File: src/rtl/mux_scan_pkg.sv
// Shared types and sizes for the mux scan controller and its settle timer.
package mux_scan_pkg;

    localparam int CHANNELS = 16;
    localparam int SEL_W    = 4;
    localparam int CNT_W    = 4;

    typedef enum logic [1:0] {
        ST_IDLE   = 2'd0,
        ST_SETTLE = 2'd1,
        ST_SAMPLE = 2'd2,
        ST_DONE   = 2'd3
    } state_e;

    function automatic logic is_last_chan(input logic [SEL_W-1:0] s);
        return s == SEL_W'(CHANNELS - 1);
    endfunction

endpackage

File: src/rtl/settle_timer.sv
// Down-counter that holds off sampling until the external mux output has settled.
module settle_timer
    import mux_scan_pkg::*;
#(
    parameter int unsigned SETTLE_CYCLES = 2
) (
    input  logic clk,
    input  logic rst,
    input  logic load_i,
    input  logic run_i,
    output logic expired_o
);

    logic [CNT_W-1:0] cnt_q, cnt_d;

    always_comb begin
        cnt_d = cnt_q;
        if (load_i) begin
            cnt_d = CNT_W'(SETTLE_CYCLES);
        end else if (run_i && (cnt_q != '0)) begin
            cnt_d = cnt_q - 1'b1;
        end
    end

    always_ff @(posedge clk) begin
        if (rst) begin
            cnt_q <= '0;
        end else begin
            cnt_q <= cnt_d;
        end
    end

    // The last settle cycle is the one where the count reads 1.
    assign expired_o = (cnt_q == CNT_W'(1));

endmodule

File: src/rtl/mux_scan_ctrl.sv
// Sequences the select of an external 16:1 mux and captures its output bit by bit.
module mux_scan_ctrl
    import mux_scan_pkg::*;
#(
    parameter int unsigned SETTLE_CYCLES = 2
) (
    input  logic                clk,
    input  logic                rst,
    input  logic                start,
    input  logic                mode,
    input  logic [SEL_W-1:0]    chan,
    input  logic                abort,
    input  logic                mux_out,
    output logic [SEL_W-1:0]    sel,
    output logic                busy,
    output logic                done,
    output logic [CHANNELS-1:0] data
);

    state_e              state_q, state_d;
    logic [SEL_W-1:0]    sel_q, sel_d;
    logic                mode_q, mode_d;
    logic [CHANNELS-1:0] data_q, data_d;

    logic timer_load;
    logic timer_run;
    logic timer_expired;
    logic sample_en;
    logic clear_data;

    settle_timer #(
        .SETTLE_CYCLES(SETTLE_CYCLES)
    ) u_settle_timer (
        .clk      (clk),
        .rst      (rst),
        .load_i   (timer_load),
        .run_i    (timer_run),
        .expired_o(timer_expired)
    );

    always_comb begin
        state_d    = state_q;
        sel_d      = sel_q;
        mode_d     = mode_q;
        timer_load = 1'b0;
        timer_run  = 1'b0;
        sample_en  = 1'b0;
        clear_data = 1'b0;
        case (state_q)
            ST_IDLE: begin
                if (start) begin
                    state_d    = ST_SETTLE;
                    mode_d     = mode;
                    sel_d      = mode ? chan : '0;
                    timer_load = 1'b1;
                    clear_data = ~mode;
                end
            end
            ST_SETTLE: begin
                if (abort) begin
                    state_d = ST_IDLE;
                end else begin
                    timer_run = 1'b1;
                    if (timer_expired) begin
                        state_d = ST_SAMPLE;
                    end
                end
            end
            ST_SAMPLE: begin
                // An abort here drops the pending sample as well as the scan.
                if (abort) begin
                    state_d = ST_IDLE;
                end else begin
                    sample_en = 1'b1;
                    if (mode_q || is_last_chan(sel_q)) begin
                        state_d = ST_DONE;
                    end else begin
                        sel_d      = sel_q + 1'b1;
                        timer_load = 1'b1;
                        state_d    = ST_SETTLE;
                    end
                end
            end
            ST_DONE: begin
                state_d = ST_IDLE;
            end
        endcase
    end

    for (genvar gi = 0; gi < CHANNELS; gi++) begin : g_data_bit
        assign data_d[gi] = clear_data                                ? 1'b0    :
                            (sample_en && (sel_q == SEL_W'(gi)))      ? mux_out :
                                                                        data_q[gi];
    end

    always_ff @(posedge clk) begin
        if (rst) begin
            state_q <= ST_IDLE;
            sel_q   <= '0;
            mode_q  <= 1'b0;
            data_q  <= '0;
        end else begin
            state_q <= state_d;
            sel_q   <= sel_d;
            mode_q  <= mode_d;
            data_q  <= data_d;
        end
    end

    assign sel  = sel_q;
    assign busy = (state_q == ST_SETTLE) || (state_q == ST_SAMPLE);
    assign done = (state_q == ST_DONE);
    assign data = data_q;

endmodule

File: config.mk
export PLATFORM = asap7
export DESIGN_NAME = mux_scan_ctrl
export DESIGN_NICKNAME = d
export VERILOG_FILES = /design/src/rtl/mux_scan_pkg.sv /design/src/rtl/settle_timer.sv /design/src/rtl/mux_scan_ctrl.sv
export SDC_FILE = /design/constraint.sdc
export NUM_CORES = 1
export LEC_CHECK = 0
export ABC_AREA = 1
export BUFFER_PORTS_ARGS = -buffer_cell BUFx4_ASAP7_75t_R
export CAP_MARGIN = 20
export CORE_MARGIN = 1
export CORE_UTILIZATION = 43
export CORNER = BC
export CTS_CLUSTER_SIZE = 14
export DETAILED_ROUTE_END_ITERATION = 10
export HOLD_SLACK_MARGIN = 10.0
export PLACE_DENSITY = 0.76
export SLEW_MARGIN = 20
export SYNTH_ARGS = -nofsm -noshare
export SYNTH_HDL_FRONTEND = slang
export SYNTH_SLANG_ARGS = --single-unit
File: constraint.sdc
# times in ps, capacitances in fF
create_clock -name clk -period 350 [get_ports clk]
set_input_delay 70 -clock clk [delete_from_list [all_inputs] [get_ports clk]]
set_output_delay 70 -clock clk [all_outputs]
set_load 2 [all_outputs]
[Word-level counts from Yosys, hierarchy flattened]
Cells that the tools add are included.
Storage, ports and cells
  register bits after elaboration: 27
  input port bits: 10
Cells by class
  add/sub/neg operators: 2
  eq/ne operators: 23
  muxes and demuxes: 22
  bitwise operators: 1
  reduce and logical (&&, ||, !) cells: 29
Operators by type and width (number)
  equality test 4 bit (second input constant): 8
  logical AND 1 bit: 17
  equality test 4 x 3 -> 1 bit (second input constant): 4
  2-to-1 mux 4 bit: 4
  2-to-1 mux 2 bit: 7
  equality test 4 x 1 -> 1 bit (second input constant): 2
  equality test 4 x 2 -> 1 bit (second input constant): 2
  2-to-1 mux 1 bit: 8
  case mux 2 bit (4 select lines): 1
  case mux 4 bit (2 select lines): 1
  != test 2 bit (second input constant): 3
  adder 4 x 1 -> 4 bit (second input constant): 1
  equality test 2 bit (second input constant): 2
  zero test 4 bit: 1
  AND reduction 2 bit: 2
  AND reduction 4 bit: 1
  nonzero test 2 bit: 2
  nonzero test 4 bit: 1
  OR reduction 2 bit: 2
  subtractor 4 x 1 -> 4 bit (second input constant): 1
  != test 3 bit (second input constant): 1
  equality test 2 x 1 -> 1 bit (second input constant): 1
  zero test 2 bit: 1
  logical OR 1 bit: 2
  other kinds (2): 2

[Logic depth before layout (Yosys ltp)]
Gate-level depths: netlist of the first run.
  word-level depth: 6
  gate-level depth with buffers: 8
  mapped depth without buffers: 7

[By module]
Synthesis of the first run repeated with hierarchy kept, for this count alone.
Unflattened totals
  cell total of the unflattened synthesis: 209
  area total of the unflattened synthesis: 25.223 µm²
By module, submodules not included
  mux_scan_ctrl: instances 1, cells an instance 182, area each 21.885 µm², seq. area each 6.707 µm²
  settle_timer: instances 1, cells an instance 27, area each 3.339 µm², seq. area each 1.166 µm²

[Worst setup path after synthesis of the first run]
No wires, ideal clock.
  path type: register to register
  start: register state_q[1]
  end: register sel_q[3], in the netlist sel[3]
  library setup time: 15.3 ps
  arrival time: 183.6 ps
  path slack: 151.1 ps
  stages on the path, launching flop included: 7
  period minus slack after synthesis: 198.9 ps
  path through: DFFHQNx1 -> INVx5 -> NAND2x2 -> NOR2x2 -> AOI21x1 -> NOR2x2 -> NOR2x2
Between the ends
  longest elaborated chain between the ends: 3
  elaborated cells between the ends (all ways): 8
RTL lines
  start: declaration: line mux_scan_ctrl.sv:20  | state_e state_q, state_d;
  start signal: assignment: line mux_scan_ctrl.sv:103  | state_q <= state_d;
  equality test 2 bit or zero test 2 bit (tied branches): line mux_scan_ctrl.sv:49  | case (state_q)
  != test 2 bit (no line) or nonzero test 2 bit (tied branches)
  AND reduction 4 bit (no line)
  end signal: assignment: line mux_scan_ctrl.sv:104  | sel_q <= sel_d;
  end: declaration: line mux_scan_ctrl.sv:21  | logic [SEL_W-1:0] sel_q, sel_d;
Several ways; a longest one is shown, not always the timed one.
A chain may end at the register's enable or synchronous reset.

[Worst setup path in the final report of the first run]
  start: register state_q[0]
  end: output port busy
Between the ends
  longest elaborated chain between the ends: 2
  elaborated cells between the ends (all ways): 3
RTL lines
  equality test 2 x 1 -> 1 bit or equality test 2 bit (tied branches): line mux_scan_ctrl.sv:111  | assign busy = (state_q == ST_SETTLE) || (state_q == ST_SAMPLE);
  logical OR 1 bit *: line mux_scan_ctrl.sv:111
  end: declaration: line mux_scan_ctrl.sv:15  | output logic busy,
Every way passes the cells marked *; elsewhere a longest branch is shown, timed or not.

==> metrics.md, run 1 <==
| Metric | Value |
|---|---|
| Place WS | 114 ps |
| Critical-path top delay cell | DFFHQNx1 |
| Area growth syn-to-layout | 19.8% |
| Post-synthesis sequential area ratio | 31.5% |
| Final Util | 54.4% |
| Clk Latency, worst-skew pair | 39 ps |
| Drt initial violations | 19 |
| Syn_nets | 218 |
| Stages on worst setup path | 2 |
| Starting Density | 45.4% |
| Final hold vios | 0 |
| Hold_buf cts | 0 |
| Post-Syn Area per Cell | 0.120 µm² |
| Power per cell area | 9240 nW/µm² |
| H-tree depth | 1 |
| Clk slew on worst S/H paths | 36 ps |
| Row count | 27 |
| Vias per cell | 5.62 |
| RD Place Congestion | 0.481 |
| I/O pin total | 32 |
| Max_cap viols | 0 |
| Fillers | 315 |
| First-pass GRT wire length | 661 µm |
| Share of cells above drive strength 1 | 29.0% |
| Finish-stage setup viols | 0 |
| Critical-path cell list | XOR2x2, BUFx4 |
| Reg2Reg Setup Slack | 135 ps |
| Final net count | 249 |
| PostCTS Resize Cnt | 0 |
| Status | completed |
| Post-Route WL | 383 µm |
| TritonCTS clock tree | built |
| Antenna Diode Count | 0 |
| R2R Path End | data[1]$_SDFFE_PP0P_ |
| Minimum clock period | 227 ps |
| Sink Count | 27 |
| Post-DRT Antenna Nets | 0 |
| Most numerous cell in the Yosys netlist | INVx1 |
| DRC Markers | 0 |
| Clock Skew | 3.46 ps |
| Yosys top cell by area | DFFHQNx1 |
| Vias in the first global route | 1522 |
| Crit path arrival time | 157 ps |
| Synth Instances | 208 |
| FF+latch count, synth | 27 |
| Measured slew at the worst slew-check pin | 73.3 ps |
| Final HPWL DP | 316 µm |
| Core box area | 55.1 µm² |
| Worst reg2reg path startpoint | state_q[1]$_SDFFE_PP0P_ |
| Setup_tns | 0 ps |
| I/O Buffers | 31 |
| Crit-path max cell delay | 65 ps |
| Post-synth top area share | 31.5% |
| Setup CP Type | reg -> out |
| Die footprint | 92.6 µm² |
| Final Total Pwr | 0.277 mW |
| Final WS setup | 123 ps |
| Area of the multi-input gates | 15.0 µm² |
| DRT Pass-1 Iters | 2 |
| Worst Path Buf+Inv | 1 |
| VDD IR max | 2.90 mV |
| Maximum clock insertion buffer count | 2 |
| Largest cells by area after synthesis | DFFHQNx1, OAI21x1, NOR2x1, NAND3x1, AND2x2 |
| CP startpoint kind | register |
| GRT overflow | 0 |
| CP Launch Point | state_q[0]$_SDFFE_PP0P_ |
| WHS Path Cells | 2 |
| CP endpoint | busy |
| Crit Path Max Fanout | 7 |
| WP data required | 280 ps |
| CP top delay family | flip-flops |
| Buffer count from post-CTS setup fixing | 0 |
| Async S/R FF share, synth | 0% |
| Max Fclk | 4400 MHz |
| Slew HR | 77.1% |
| Commonest cells post-synth | INVx1, NOR2x1, DFFHQNx1 |
| Die Span X | 9.63 µm |
| Most used DFF post-synth | DFFHQNx1 |
| Setup crit end kind | output pin |
| DR vias | 1640 |
| Pin count of the biggest net entering global routing | 17 |
| Sequential Area | 7.87 µm² |
| Worst reg2reg path depth | 5 |
| RSZ-0062 raised after global routing | false |
| Routed len/inst | 1.31 µm |
| Total GRT Usage | 5.59% |
| Vert. Die Dim | 9.63 µm |
| Leak pwr | 18.7 nW |
| Synth warnings | 1 |
| Root buf cell | BUFx2 |
| Yosys cell types | 23 |
| Tcrit/Tclk final | 65.0% |
| Pins Over Slew Limit | 0 |
| TritonCTS Buffers | 3 |
| Hold crit path type | in -> reg |
| Syn Std Cell Area | 25.0 µm² |
-- cells by family after synthesis --
| kind of cell | Yosys count | share of synthesized area (%) |
|---|---|---|
| and+or+nand+nor | 87 | 36.3 |
| AOI/OAI and AO/OA | 48 | 21.6 |
| buffers and inverters | 43 | 8.69 |
| DFF | 27 | 31.5 |
| xor gates and xnor gates | 3 | 1.92 |
-- worst register-to-register path, delay by kind of cell, from the launching register on --
| family | cells | stage delay (ps) |
|---|---|---|
| buffers and inverters | 1 | 39 |
| flip-flops | 1 | 64 |
| AND/OR/NAND/NOR | 2 | 44 |
| AO/OA/AOI/OAI | 2 | 56 |
-- how the worst min path moves through the flow --
stage	startpoint	to	slack, ps
detailed placement	data[0]$_SDFFE_PP0P_	data[0]$_SDFFE_PP0P_	44
global route	rst	u_settle_timer.cnt_q[1]$_SDFFE_PP0P_	37
finish	rst	u_settle_timer.cnt_q[1]$_SDFFE_PP0P_	38
CTS	rst	u_settle_timer.cnt_q[1]$_SDFFE_PP0P_	38
global placement	data[0]$_SDFFE_PP0P_	data[0]$_SDFFE_PP0P_	44
floorplan	data[15]$_SDFFE_PP0P_	data[15]$_SDFFE_PP0P_	44
-- sequential cells by signal (all words and copies together) (netlist names) --
name	count
data	16
mode_q	1
sel	4
state_q	2
u_settle_timer.cnt_q	4
-- per-stage QoR --
| stage | instance area, µm² | hold slack (ps) | std cells |
|---|---|---|---|
| after detailed placement | 29.3 | 43.8 | 288 |
| final | 30.0 | 38.2 | 292 |
| after floorplan | 25.0 | 44.4 | 208 |
| after global routing | 30.0 | 37.2 | 292 |
| after CTS | 30.0 | 37.8 | 292 |
| after global placement | 29.3 | 43.7 | 288 |
-- cell type report --
| cell class | count | share of cell area [%] |
|---|---|---|
| Sequential cell | 27 | 26.3 |
| Timing Repair Buffer | 31 | 10.6 |
| Inverter | 38 | 5.79 |
| Clock buffer | 4 | 2.19 |
| Tap cell | 54 | 5.26 |
| Multi-Input combinational cell | 138 | 49.9 |
-- routing by layer --
layer	GRT usage [%]	wire, µm	up-vias
M1	-	-	710
M6	0	0	0
M4	2.22	37	17
M3	10.1	167	74
M2	13.1	163	839
M7	0	0	-
M5	1.99	15	0
-- cell usage in the layout (no fill, tap or decap) --
| master | count |
|---|---|
| OR2x2 | 1 |
| NAND2x1 | 14 |
| BUFx4 | 31 |
| NAND2x2 | 3 |
| INVx5 | 1 |
| AND3x1 | 2 |
| BUFx2 | 3 |
| OR4x1 | 2 |
| XOR2x2 | 2 |
| XNOR2x2 | 1 |
| AOI22x1 | 1 |
| AOI21x1 | 12 |
| BUFx24 | 1 |
| OAI21x1 | 25 |
| NAND3x1 | 14 |
| NOR3x1 | 1 |
| NOR2x1 | 29 |
| DFFHQNx1 | 27 |
| INVx2 | 1 |
| NOR2x2 | 3 |
| OA21x2 | 4 |
| AO21x1 | 6 |
| INVx1 | 36 |
| AND2x2 | 18 |
-- report_power, final --
group | total [mW] | internal, mW | switching (mW)
Combinational | 0.0618 | 0.0232 | 0.0386
Sequential | 0.126 | 0.120 | 0.00529
Clock | 0.0895 | 0.0501 | 0.0394
Power figures use the tool's default switching activity.
==> inputs of run 2 (changes only) <==
--- a/config.mk
+++ b/config.mk
@@ -14,7 +14,7 @@
 export CTS_CLUSTER_SIZE = 14
 export DETAILED_ROUTE_END_ITERATION = 10
 export HOLD_SLACK_MARGIN = 10.0
-export PLACE_DENSITY = 0.76
+export PLACE_DENSITY = 0.78
 export SLEW_MARGIN = 20
 export SYNTH_ARGS = -nofsm -noshare
 export SYNTH_HDL_FRONTEND = slang
==> constraint.sdc (replaced) <==
# times in ps, capacitances in fF
create_clock -name clk -period 205 [get_ports clk]
set_input_delay 41 -clock clk [delete_from_list [all_inputs] [get_ports clk]]
set_output_delay 41 -clock clk [all_outputs]
set_load 2 [all_outputs]
==> metrics.md, run 2 (same netlist as run 1, synthesis figures left out) <==
| Metric | Value |
|---|---|
| Combinational share of power | 26.8% (was 22.3%) |
| WP data required | 164 ps (was 280 ps) |
| Max_cap viols | 0 (unchanged) |
| Crit Path Max Fanout | 7 (unchanged) |
| Slew HR | 78.5% (was 77.1%) |
| Commonest cells after routing, fill and taps aside | INVx1, BUFx4, NOR2x1, DFFHQNx1, OAI21x1 (unchanged) |
| Die Span X | 9.63 µm (unchanged) |
| Tcrit/Tclk final | 95.1% |
| R2R Path End | data[2]$_SDFFE_PP0P_ (was data[1]$_SDFFE_PP0P_) |
| Reg2Reg Setup Slack | 21 ps (was 135 ps) |
| Worst reg2reg path depth | 5 (unchanged) |
| Minimum clock period | 195 ps |
| Most common cell after layout, fill and taps aside | INVx1 (unchanged) |
| Vert. Die Dim | 9.63 µm (unchanged) |
| Final net count | 256 (was 249) |
| Sink Count | 27 (unchanged) |
| Post-DRT Antenna Nets | 0 (unchanged) |
| Clock power share | 21.1% (was 32.3%) |
| RD Place Congestion | 0.489 (was 0.481) |
| Sw Share | 33.3% (was 30.1%) |
| Pint | 0.274 mW (was 0.194 mW) |
| Total GRT Usage | 5.78% (was 5.59%) |
| First-pass GRT wire length | 688 µm (was 661 µm) |
| Area growth syn-to-layout | 21.0% (was 19.8%) |
| Die footprint | 92.6 µm² (unchanged) |
| Pins Over Slew Limit | 0 (unchanged) |
| CP startpoint kind | register (unchanged) |
| Hold crit path type | in -> reg (unchanged) |
| TritonCTS clock tree | built (unchanged) |
| TritonCTS Buffers | 3 (unchanged) |
| Setup_tns | 0 ps (unchanged) |
| I/O pin total | 32 (unchanged) |
| Clk slew on worst S/H paths | 33 ps (was 36 ps) |
| Hold_sp | rst (unchanged) |
| Worst Hold End | u_settle_timer.cnt_q[1]$_SDFFE_PP0P_ (unchanged) |
| Status | completed (unchanged) |
| Final hold vios | 0 (unchanged) |
| I/O Buffers | 31 (unchanged) |
| Power per cell area | 13600 nW/µm² (was 9240 nW/µm²) |
| DRT Pass-1 Iters | 2 (unchanged) |
| Share of cells above drive strength 1 | 31.0% (was 29.0%) |
| Setup crit end kind | output pin (unchanged) |
| Clock Skew | 2.87 ps (was 3.46 ps) |
| RSZ-0062 raised after global routing | false (unchanged) |
| Measured slew at the worst slew-check pin | 68.8 ps (was 73.3 ps) |
| Worst reg2reg path startpoint | state_q[1]$_SDFFE_PP0P_ (unchanged) |
| Max reg flops | 16 (unchanged) |
| DRC Markers | 0 (unchanged) |
| Crit path arrival time | 154 ps (was 157 ps) |
| WHS Path Cells | 3 (was 2) |
| Vias per cell | 5.69 (was 5.62) |
| GRT overflow | 0 (unchanged) |
| VDD IR max | 4.52 mV (was 2.90 mV) |
| Maximum clock insertion buffer count | 2 (unchanged) |
| Finish-stage setup viols | 0 (unchanged) |
| Antenna Diode Count | 0 (unchanged) |
| Sequential share of power | 52.1% (was 45.3%) |
| Row count | 27 (unchanged) |
| Setup CP Type | reg -> out (unchanged) |
| Root buf cell | BUFx2 (unchanged) |
| Drt initial violations | 10 (was 19) |
| Pin count of the biggest net entering global routing | 16 (was 17) |
| Core box area | 55.1 µm² (unchanged) |
| Clk Latency, worst-skew pair | 37 ps (was 39 ps) |
| Max Fclk | 5130 MHz |
| DR vias | 1702 (was 1640) |
| Buffer count from post-CTS setup fixing | 0 (unchanged) |
| Vias in the first global route | 1662 (was 1522) |
| Routed len/inst | 1.37 µm (was 1.31 µm) |
| Starting Density | 45.4% (unchanged) |
| Leak pwr | 18.9 nW (was 18.7 nW) |
| Final HPWL DP | 330 µm (was 316 µm) |
| H-tree depth | 1 (unchanged) |
| Final Util | 54.9% (was 54.4%) |
| Post-Route WL | 410 µm (was 383 µm) |
| Switching power | 0.137 mW (was 0.0833 mW) |
[run 2: worst max-delay path by stage]
| stage | startpoint | end | depth (start not counted) |
|---|---|---|---|
| floorplan | state_q[1]$_SDFFE_PP0P_ | sel[3]$_SDFFE_PP0P_ | 6 |
| global placement | state_q[0]$_SDFFE_PP0P_ | data[13]$_SDFFE_PP0P_ | 7 |
| detailed placement | state_q[0]$_SDFFE_PP0P_ | data[14]$_SDFFE_PP0P_ | 7 |
| CTS | state_q[0]$_SDFFE_PP0P_ | busy | 2 |
| global route | state_q[0]$_SDFFE_PP0P_ | busy | 2 |
| finish | state_q[0]$_SDFFE_PP0P_ | busy | 2 |
[run 2: metrics by stage]
stage	total power, mW	worst slack [ps]	area [µm²]	hold WS (ps)	instances
floorplan	0.309	6.12	25.0	35.7	208
global placement	0.331	26.6	29.9	43.7	294
detailed placement	0.332	24.9	29.9	43.8	294
CTS	0.412	9.47	30.2	11.1	298
global route	0.421	5.88	30.3	21.8	299
finish	0.411	10.1	30.3	22.6	299
[run 2: layer usage]
layer  global-route usage, %  share of wire [%]  vias up  routed length (µm)
M7                         0                  0        -                   0
M6                         0                  0        0                   0
M5                      1.61                4.1        0                  17
M4                      2.49                7.8       15                  32
M3                      11.8                 47       69                 193
M2                      12.3                 41      894                 167
M1                         -                  -      724                   -
[run 2: worst max-delay path: stages, from the launching register on]
cell and delay, ps:
DFFHQNx1 64, XOR2x2 34, BUFx4 18
[run 2: repair_timing]
| action | CTS | global route |
|---|---|---|
| endpoints found under the hold margin | 0 | 1 |
| hold buffers | 0 | 1 |
| gates resized for setup | 0 | 0 |
[run 2: power groups by stage]
stage	logic, mW	registers [mW]	clock network (mW)
after floorplan	0.0910	0.218	0
after global placement	0.109	0.222	0
after detailed placement	0.110	0.222	0
after CTS	0.110	0.214	0.0870
after global routing	0.115	0.215	0.0921
final	0.110	0.214	0.0866
[run 2: cell type report]
| cell class | instances | area [µm²] |
|---|---|---|
| sequential | 27 | 7.87 |
| clock buffer | 4 | 0.292 |
| multi-input combinational | 138 | 15.0 |
| timing repair buffer | 38 | 3.82 |
| inverter | 38 | 1.74 |
| tap | 54 | 1.57 |
| fill | 303 | 24.9 |
